[config.mk]
export PLATFORM = asap7
export DESIGN_NAME = proc_mc
export DESIGN_NICKNAME = d
export VERILOG_FILES = /design/src/rtl/proc_mc_pkg.sv /design/src/rtl/proc_mc_regfile.sv /design/src/rtl/proc_mc.sv
export SDC_FILE = /design/constraint.sdc
export NUM_CORES = 2
export LEC_CHECK = 0
export CAP_MARGIN = 20
export CORE_MARGIN = 1.2
export CORE_UTILIZATION = 60
export CORNER = BC
export CTS_CLUSTER_DIAMETER = 15
export CTS_CLUSTER_SIZE = 30
export DETAILED_ROUTE_END_ITERATION = 8
export DONT_BUFFER_PORTS = 1
export PLACE_DENSITY = 0.75
export RECOVER_POWER = 100
export REMOVE_ABC_BUFFERS = 1
export SYNTH_ARGS = -nofsm -noshare
export SYNTH_HDL_FRONTEND = slang
export SYNTH_SLANG_ARGS = --single-unit
[constraint.sdc]
# times in ps, capacitances in fF
create_clock -name clk -period 5630 [get_ports clk]
set_clock_uncertainty 5 [all_clocks]
set_input_delay 281.5 -clock clk [delete_from_list [all_inputs] [get_ports clk]]
set_output_delay 281.5 -clock clk [all_outputs]
set_load 1 [all_outputs]
[src/rtl/proc_mc_pkg.sv]
// proc_mc_pkg: opcodes, FSM encoding, instruction field positions and immediate sign-extension for proc_mc
package proc_mc_pkg;

    localparam logic [5:0] OP_ADD  = 6'd0;
    localparam logic [5:0] OP_SUB  = 6'd1;
    localparam logic [5:0] OP_AND  = 6'd2;
    localparam logic [5:0] OP_OR   = 6'd3;
    localparam logic [5:0] OP_XOR  = 6'd4;
    localparam logic [5:0] OP_SHL  = 6'd5;
    localparam logic [5:0] OP_SHR  = 6'd6;
    localparam logic [5:0] OP_ADDI = 6'd7;
    localparam logic [5:0] OP_LD   = 6'd8;
    localparam logic [5:0] OP_ST   = 6'd9;
    localparam logic [5:0] OP_BEQ  = 6'd10;
    localparam logic [5:0] OP_JMP  = 6'd11;
    localparam logic [5:0] OP_HALT = 6'd63;

    localparam int OP_MSB  = 31;
    localparam int OP_LSB  = 26;
    localparam int RD_MSB  = 25;
    localparam int RD_LSB  = 21;
    localparam int RS_MSB  = 20;
    localparam int RS_LSB  = 16;
    localparam int IMM_MSB = 15;
    localparam int IMM_LSB = 0;

    typedef enum logic [2:0] {
        S_FETCH,
        S_DECODE,
        S_EXEC,
        S_MEM,
        S_WB,
        S_HALT
    } state_t;

    // Widest supported datapath is 64 bits; callers size-cast down to XLEN.
    function automatic logic [63:0] sext16(input logic [15:0] v);
        return {{48{v[15]}}, v};
    endfunction

endpackage

[src/rtl/proc_mc_regfile.sv]
// proc_mc_regfile: NREG x XLEN register file, r0 hardwired to zero
// Ports: clk, rst (async, active-high, clears all registers);
//        we/waddr/wdata synchronous write; raddr_a/raddr_b -> rdata_a/rdata_b asynchronous reads.
module proc_mc_regfile #(
    parameter int XLEN = 32,
    parameter int NREG = 32,
    localparam int AW = (NREG > 1) ? $clog2(NREG) : 1
) (
    input  logic            clk,
    input  logic            rst,
    input  logic            we,
    input  logic [AW-1:0]   waddr,
    input  logic [XLEN-1:0] wdata,
    input  logic [AW-1:0]   raddr_a,
    input  logic [AW-1:0]   raddr_b,
    output logic [XLEN-1:0] rdata_a,
    output logic [XLEN-1:0] rdata_b
);

    logic [XLEN-1:0] regs [NREG];

    always_ff @(posedge clk or posedge rst) begin
        if (rst) begin
            for (int i = 0; i < NREG; i++) regs[i] <= '0;
        end else if (we && waddr != '0) begin
            regs[waddr] <= wdata;
        end
    end

    assign rdata_a = (raddr_a == '0) ? '0 : regs[raddr_a];
    assign rdata_b = (raddr_b == '0) ? '0 : regs[raddr_b];

endmodule

[src/rtl/proc_mc.sv]
// proc_mc: multi-cycle CPU sharing one req/ack memory port between instruction fetch and load/store
// Ports: clk, rst (async, active-high);
//        mem_req/mem_we/mem_addr/mem_wdata registered request, held until mem_ack;
//        mem_rdata/mem_ack read data and one-cycle completion strobe;
//        pc address of the current instruction; halted sticky once HALT retires.
module proc_mc
    import proc_mc_pkg::*;
#(
    parameter int XLEN = 32,
    parameter int NREG = 32,
    parameter logic [XLEN-1:0] RESET_PC = '0
) (
    input  logic            clk,
    input  logic            rst,
    output logic            mem_req,
    output logic            mem_we,
    output logic [XLEN-1:0] mem_addr,
    output logic [XLEN-1:0] mem_wdata,
    input  logic [XLEN-1:0] mem_rdata,
    input  logic            mem_ack,
    output logic [XLEN-1:0] pc,
    output logic            halted
);

    localparam int AW = (NREG > 1) ? $clog2(NREG) : 1;
    localparam int SW = $clog2(XLEN);

    state_t          state, state_n;
    logic [31:0]     ir;
    logic [XLEN-1:0] a_q, b_q, alu_q, alu_y, imm, ra, rb, pc_n, addr_n, wdata_n;
    logic [5:0]      op;
    logic [AW-1:0]   rd, rs;
    logic            ack_v, is_alu, is_mem, req_n, we_n;

    assign op     = ir[OP_MSB:OP_LSB];
    assign rd     = ir[RD_LSB +: AW];
    assign rs     = ir[RS_LSB +: AW];
    assign imm    = XLEN'(sext16(ir[IMM_MSB:IMM_LSB]));
    assign is_alu = op <= OP_ADDI;
    assign is_mem = op == OP_LD || op == OP_ST;
    // An ack outside an outstanding request (e.g. straight after reset) is dropped.
    assign ack_v  = mem_ack & mem_req;

    proc_mc_regfile #(.XLEN(XLEN), .NREG(NREG)) u_rf (
        .clk    (clk),
        .rst    (rst),
        .we     (state == S_WB),
        .waddr  (rd),
        .wdata  (alu_q),
        .raddr_a(rd),
        .raddr_b(rs),
        .rdata_a(ra),
        .rdata_b(rb)
    );

    // Branch/jump targets share the ALU adder through the default arm.
    always_comb begin
        case (op)
            OP_ADD:               alu_y = a_q + b_q;
            OP_SUB:               alu_y = a_q - b_q;
            OP_AND:               alu_y = a_q & b_q;
            OP_OR:                alu_y = a_q | b_q;
            OP_XOR:               alu_y = a_q ^ b_q;
            OP_SHL:               alu_y = a_q << b_q[SW-1:0];
            OP_SHR:               alu_y = a_q >> b_q[SW-1:0];
            OP_ADDI, OP_LD, OP_ST: alu_y = b_q + imm;
            default:              alu_y = pc + imm;
        endcase
    end

    always_ff @(posedge clk or posedge rst) begin
        if (rst) begin
            state     <= S_FETCH;
            pc        <= RESET_PC;
            ir        <= '0;
            a_q       <= '0;
            b_q       <= '0;
            alu_q     <= '0;
            mem_req   <= 1'b0;
            mem_we    <= 1'b0;
            mem_addr  <= '0;
            mem_wdata <= '0;
            halted    <= 1'b0;
        end else begin
            state     <= state_n;
            pc        <= pc_n;
            mem_req   <= req_n;
            mem_we    <= we_n;
            mem_addr  <= addr_n;
            mem_wdata <= wdata_n;
            halted    <= state_n == S_HALT;
            if (state == S_FETCH && ack_v) ir <= 32'(mem_rdata);
            if (state == S_DECODE) begin
                a_q <= ra;
                b_q <= rb;
            end
            if (state == S_EXEC) alu_q <= alu_y;
            if (state == S_MEM && ack_v) alu_q <= mem_rdata;
        end
    end

    always_comb begin
        state_n = state;
        case (state)
            S_FETCH:  state_n = ack_v ? S_DECODE : S_FETCH;
            S_DECODE: state_n = S_EXEC;
            S_EXEC:   state_n = is_mem ? S_MEM : is_alu ? S_WB : op == OP_HALT ? S_HALT : S_FETCH;
            S_MEM:    state_n = !ack_v ? S_MEM : op == OP_LD ? S_WB : S_FETCH;
            S_WB:     state_n = S_FETCH;
            default:  state_n = S_HALT;
        endcase
    end

    // Outputs are registered, so these are the values they take on the next edge;
    // the fetch address follows the updated pc so a new request starts with the right address.
    always_comb begin
        pc_n = pc;
        if (state == S_EXEC && !is_alu && !is_mem && op != OP_HALT)
            pc_n = (op == OP_JMP || (op == OP_BEQ && a_q == b_q)) ? alu_y : pc + 1'b1;
        else if (state == S_WB || (state == S_MEM && ack_v && op == OP_ST))
            pc_n = pc + 1'b1;
        req_n   = state_n == S_FETCH || state_n == S_MEM;
        we_n    = state_n == S_MEM && op == OP_ST;
        addr_n  = state_n == S_FETCH ? pc_n : state == S_EXEC ? alu_y : mem_addr;
        wdata_n = state == S_EXEC ? a_q : mem_wdata;
    end

endmodule

[Word-level counts from Yosys, hierarchy flattened]
Index checks and enable logic that the tools add are counted.
Operators by class
  shifts and indexed selects: 2
  $add $sub $neg: 5
  eq/ne operators: 20
  order comparisons: 4
  muxes and demuxes: 25
  reduce and logical (&&, ||, !) cells: 25
  bitwise operators: 6
Operators with widths (number)
  bitwise mux 1024 bit: 1
  two-way mux 32 bit: 13
  binary-select mux 32 bit (select 5 bit): 2
  case mux 32 bit (8 select lines): 1
  demux 32 bit (select 5 bit): 1
  adder 32 bit: 3
  adder 32 x 1 -> 32 bit (second input constant): 1
  AND 32 bit: 1
  == test 32 bit: 1
  OR 32 bit: 1
  << shifter 32 x 5 -> 32 bit: 1
  right shift 32 x 5 -> 32 bit: 1
  subtractor 32 bit: 1
  bitwise XOR 32 bit: 1
  == test 6 x 3 -> 1 bit (second input constant): 4
  == test 6 x 4 -> 1 bit (second input constant): 4
  two-way mux 3 bit: 5
  case mux 3 bit (5 select lines): 1
  == test 6 x 2 -> 1 bit (second input constant): 2
  greater-or-equal comparator 6 bit (second input constant): 2
  NOT 5 -> 6 bit: 2
  logical AND 1 bit: 10
  logical NOT 5 bit: 2
  == test 3 x 2 -> 1 bit (second input constant): 3
  other kinds (16): 23
Storage, ports and cells
  flip-flop bits (word level): 1254
  logic and storage cells: 130

[Longest topological paths before layout]
  depth in word-level cells: 7
  depth in mapped cells: 18
  mapped depth without buffers: 15

[Cells and area by module]
A second synthesis with hierarchy kept.
Second synthesis, totals
  cells, all modules: 10062
  area total of the unflattened synthesis: 1285.081 um2
Modules (own cells, without submodules)
  proc_mc_regfile: seq. area each 376.047 um2, instances 1, cells each 7096, area an instance 928.236 um2
  proc_mc: seq. area each 87.188 um2, instances 1, cells each 2966, area an instance 356.846 um2

[Least setup slack after synthesis]
No wires, ideal clock.
  path type: input to register
  start point: input port mem_ack
  end point: register mem_addr[14]
  path slack: 5115.3 ps
  path buffers: 1
  stages on the path: 10
  arrival time: 495.0 ps
  data required time: 5610.3 ps
  cell sequence: NAND2x1 -> OR2x2 -> NOR2x1 -> AOI21x1 -> NAND2x1 -> NAND2x1 -> BUFx2 -> OA21x2 -> OAI22x1 -> OA21x2
On the way
  longest elaborated chain between the ends: 7
  elaborated cells on any way between the ends: 12
Ends and longest elaborated chain
  start, declared: line proc_mc.sv:20  | input logic mem_ack,
  AND 1 bit: line proc_mc.sv:42  | assign ack_v = mem_ack & mem_req;
  logical AND 1 bit (2 in a row): line proc_mc.sv:120  | else if (state == S_WB || (state == S_MEM && ack_v && op == OP_ST))
  logical OR 1 bit: line proc_mc.sv:120
  two-way mux 32 bit: line proc_mc.sv:120
  two-way mux 32 bit: line proc_mc.sv:118  | if (state == S_EXEC && !is_alu && !is_mem && op != OP_HALT)
  named net pc_n[14]: line proc_mc.sv:30  | logic [XLEN-1:0] a_q, b_q, alu_q, alu_y, imm, ra, rb, pc_n, addr_n, wdata_n;
  two-way mux 32 bit: line proc_mc.sv:124  | addr_n = state_n == S_FETCH ? pc_n : state == S_EXEC ? alu_y : mem_addr;
  end signal, assigned: line proc_mc.sv:89  | mem_addr <= addr_n;
  end, declared: line proc_mc.sv:17  | output logic [XLEN-1:0] mem_addr,
The timed path passes the listed nets, and every way through them passes these cells.
A chain may end at the register's enable or synchronous reset.

[Worst setup path after layout]
  start point: register ir[22]
  end point: register a_q[3]
On the way
  longest elaborated chain between the ends: 5
  elaborated cells on any way between the ends: 6
Ends and longest elaborated chain
  start, declared: line proc_mc.sv:29  | logic [31:0] ir;
  start signal, assigned: line proc_mc.sv:92  | if (state == S_FETCH && ack_v) ir <= 32'(mem_rdata);
  NOT 5 -> 6 bit (implied by the code): line proc_mc_regfile.sv:30  | assign rdata_a = (raddr_a == '0) ? '0 : regs[raddr_a];
  binary-select mux 32 bit (select 5 bit): line proc_mc_regfile.sv:30
  two-way mux 32 bit (implied by the code) (2 in a row): line proc_mc_regfile.sv:30
  two-way mux 32 bit (*): line proc_mc_regfile.sv:30
  end signal, assigned: line proc_mc.sv:94  | a_q <= ra;
  end, declared: line proc_mc.sv:30
Every way passes the cells marked *; elsewhere a longest branch is shown, timed or not. The select of a mux whose other input is x is not followed.

==> impl_results.md <==
* Status: complete, but fails checks
* Failing checks: max-capacitance violations, max-slew violations
* Post-synthesis adder-cell area fraction at 0.5369%
* Synth Flop Type: DFFASRHQNx1
* Most frequent cell after synthesis: NAND2x1
* Largest net degree at the start of global routing at 145
* Worst-path maximum fanout at 101
* Worst EP arrival at 1133 ps
* WL final at 43.05 mm
* Post-layout min period at 1064 ps
* Final Cell Area at 1317 um^2
* Clock root cell: BUFx16f
* Slew headroom at -67.97%
* Critical R2R Launch: ir[22]$_DFFE_PP0P_
* Layout overhead on the synthesized area at 2.319%
* Hold Crit Class: reg -> reg
* Clk slew on worst S/H paths at 16 ps
* Max VDD drop at 0.9584 mV
* CTS Sinks at 1222
* Pwr per Cell Area at 1687 nW/um^2
* FF+latch count, synth at 1222
* Max-Cap Viols at 20
* Compound-gate portion of the synthesized area at 33.13%
* Remaining global-route overflow at 0
* Post-CTS Setup Repair Bufs at 0
* Post-route ant nets at 0
* CTS tree: built
* Int Power at 1.232 mW
* Sequential area share after synthesis at 35.99%
* Comb power frac at 63.8%
* Number of port buffers at 0
* Post-CTS Resized at 0
* Wire per inst at 3.975 um
* Die Y at 48.72 um
* CP Launch Type: flop
* TNS Setup at 0 ps
* Vias at 105700
* Num CTS Buffers at 49
* Highest-delay cell along the critical path: BUFx2
* Net Sw Frac at 44.51%
* Asr flop ratio synth at 100.0%
* Slew of the pin with the lowest slew margin at 537.5 ps
* Flop pwr share at 25.5%
* CP peak stage delay at 121 ps
* Drt drc at 0
* Clock group share of total power at 10.7%
* Synth area leaders: DFFASRHQNx1 36%, NAND2x1 9.2%, OA211x2 9.1%, OA21x2 8.9%, BUFx2 5.6%
* CP Class: reg -> reg
* LEAKAGE at 754.7 nW
* Final Max Slew Viols at 1980
* First-pass iteration count of the detailed router at 6
* Cells after synthesis at 9984
* Largest family of logic cells by synthesized area: compound AO/OA/AOI/OAI gates
* Core area at 2122 um^2
* GP Congestion at 0.6564
* # nets final at 10430
* DR iter-0 viols at 3494
* Global-route wire length before repair at 59.06 mm
* Worst-Skew Late Latency at 90 ps
* Placement Rows at 170
* I/O pin count at 134
* Post-DP HPWL at 26.68 mm
* Psw at 0.9889 mW
* Final period utilization at 18.89%
* Critical path origin: ir[22]$_DFFE_PP0P_
* Total Routing Usage GR at 20.78%
* CP Cell Sequence: BUFx2 > BUFx2 > BUFx2 > BUFx2 > BUFx2 > BUFx2 > OA211x2 > OA21x2 > OR4x1 > OR4x1 > AO22x1
* Max Clk Rate at 0.9402 GHz
* Mean Syn Cell Area at 0.1289 um^2
* Most frequent CP cell: BUFx2
* Ys Warns at 1
* Worst path buffer plus inverter count at 6
* Clock Path Buffers at 3
* Worst Setup End Kind: flop
* Dominant delay contributor by cell family on the critical path: buffers and inverters
* Area leader, netlist: DFFASRHQNx1
* Hold Startpoint: u_rf.regs[925]$_DFFE_PP0P_
* Post-synthesis xor/xnor area fraction at 1.297%
* H-Tree Depth at 2
* Via-to-Cell Ratio at 9.761
* Unrepaired setup endpoints after global routing: false
* Simple-gate share of the synthesized area at 21.09%
* Inserted Diodes at 0
* Die ar. at 2373 um^2
* Synth Cell Area at 1287 um^2
* # setup viols final at 0
* Count of different cell masters after synthesis at 45
* Hold Vio Cnt, Final at 0
* Die Span X at 48.72 um
* Placement Cell Area at 1295 um^2
* Vias in the first global route at 86460
* Synth top cells by count: 1359 x NAND2x1, 1222 x DFFASRHQNx1, 1125 x OA21x2, 1002 x OA211x2, 985 x BUFx2
* Share of layout cells above drive strength 1 at 33.77%
* Initial Utilization at 60.67%
* Worst endpoint required time at 5699 ps
* Hold Buf Count CTS at 0
* Area share of the leading cell type in the synthesized netlist at 35.99%
## sequential cells by signal (all words and copies together) (netlist names)
signal,cells
ir,32
b_q,32
pc,32
halted,1
mem_wdata,32
mem_addr,32
u_rf.regs,992
state,3
mem_we,1
alu_q,32
a_q,32
mem_req,1
## worst paths after layout
kind	end	slack (ps)	depth (start not counted)
min reg2reg	u_rf.regs[925]$_DFFE_PP0P_	36	1
min	u_rf.regs[925]$_DFFE_PP0P_	36	1
min in group asynchronous	mem_wdata[5]$_DFFE_PP0P_	236	1
max reg2reg	a_q[3]$_DFFE_PP0P_	4566	11
max in group asynchronous	u_rf.regs[840]$_DFFE_PP0P_	4576	5
max	a_q[3]$_DFFE_PP0P_	4566	11
## through the flow
| step | hold slack, ps | total power, mW | util [%] | setup WS, ps | std cells |
|---|---|---|---|---|---|
| 5_1_grt | 37.12 | 2.254 | 62.08 | 4584 | 10830 |
| 3_5_place_dp | 35.71 | 1.909 | 61.02 | 4969 | 10760 |
| 4_1_cts | 35.92 | 2.140 | 62.16 | 5011 | 10820 |
| 3_3_place_gp | 35.35 | 1.900 | 60.96 | 4953 | 10760 |
| 2_1_floorplan | 34.30 | 2.570 | - | 1087 | 10210 |
| 6_report | 36.21 | 2.222 | 62.08 | 4566 | 10830 |
## layer usage
metal	vias up	track usage [%]	wire length [um]
M7	-	0.2738	67
M6	15	0.3779	174
M5	108	6.510	2276
M4	1320	10.20	8923
M3	12290	41.37	20280
M2	57930	44.06	11320
M1	34050	-	-
## area by class of cell
class,count,area [um^2]
timing repair buffer,130,12.39
inverter,681,29.92
sequential,1222,463.2
clock buffer,54,21.84
tap,426,12.42
multi-input combinational,7087,721.5
fill,11420,804.6
tie,1222,53.45
clock inverter,8,2.274
## worst register-to-register path, stage delays in order (launching register included)
cell and delay [ps]:
DFFASRHQNx1 52, BUFx2 54, BUFx2 97, BUFx2 110
BUFx2 220, BUFx2 126, BUFx2 144, OA211x2 142
OA21x2 20, OR4x1 29, OR4x1 33, AO22x1 25
## layout by cell type (no fill, tap or decap), types with 6 or more instances in the layout
master | Yosys | final
AO21x1 | 809 | 809
OR5x1 | 8 | 8
AO211x2 | 12 | 12
AND5x1 | 6 | 6
OAI22x1 | 88 | 88
BUFx3 | 5 | 48
INVx1 | 681 | 675
OR3x1 | 307 | 307
AO221x1 | 72 | 72
AND3x1 | 85 | 85
AO32x1 | 27 | 27
AOI211x1 | 36 | 36
BUFx6f | 1 | 9
NOR2x1 | 179 | 179
BUFx24 | 0 | 45
OR4x1 | 104 | 104
BUFx2 | 985 | 68
OA31x2 | 15 | 15
AOI221x1 | 19 | 19
OA211x2 | 1002 | 1002
NAND2x1 | 1359 | 1359
OA222x2 | 14 | 14
OAI21x1 | 116 | 116
DFFASRHQNx1 | 1222 | 1222
NOR3x1 | 10 | 10
AOI22x1 | 9 | 9
AO22x1 | 63 | 63
NAND3x1 | 8 | 8
AOI21x1 | 437 | 437
XOR2x2 | 22 | 22
OA21x2 | 1125 | 1125
AND4x1 | 26 | 26
MAJx2 | 48 | 48
XNOR2x2 | 81 | 81
TIEHIx1 | 1 | 1222
AND2x2 | 771 | 771
OR2x2 | 194 | 194
OA22x2 | 14 | 14
BUFx16f | 0 | 10
## kinds of logic (layout without fill, tap and decap cells)
kind of cell    after synthesis  count (layout)
compound gates             3871            3871
xor+xnor                    104             104
fa+ha+maj                    51              51
buf+inv                    1674             873
flops                      1222            1222
other cells                   1            1222
simple gates               3061            3061
## power groups by stage
stage                     Clock, mW  Sequential, mW  Combinational [mW]
after global placement            0           0.570                1.33
after global routing          0.242           0.572                1.44
final                         0.237           0.567                1.42
after floorplan                   0           0.655                1.91
after CTS                     0.234           0.565                1.34
after detailed placement          0           0.572                1.34
No activity file was read; power rests on OpenSTA's default activity.
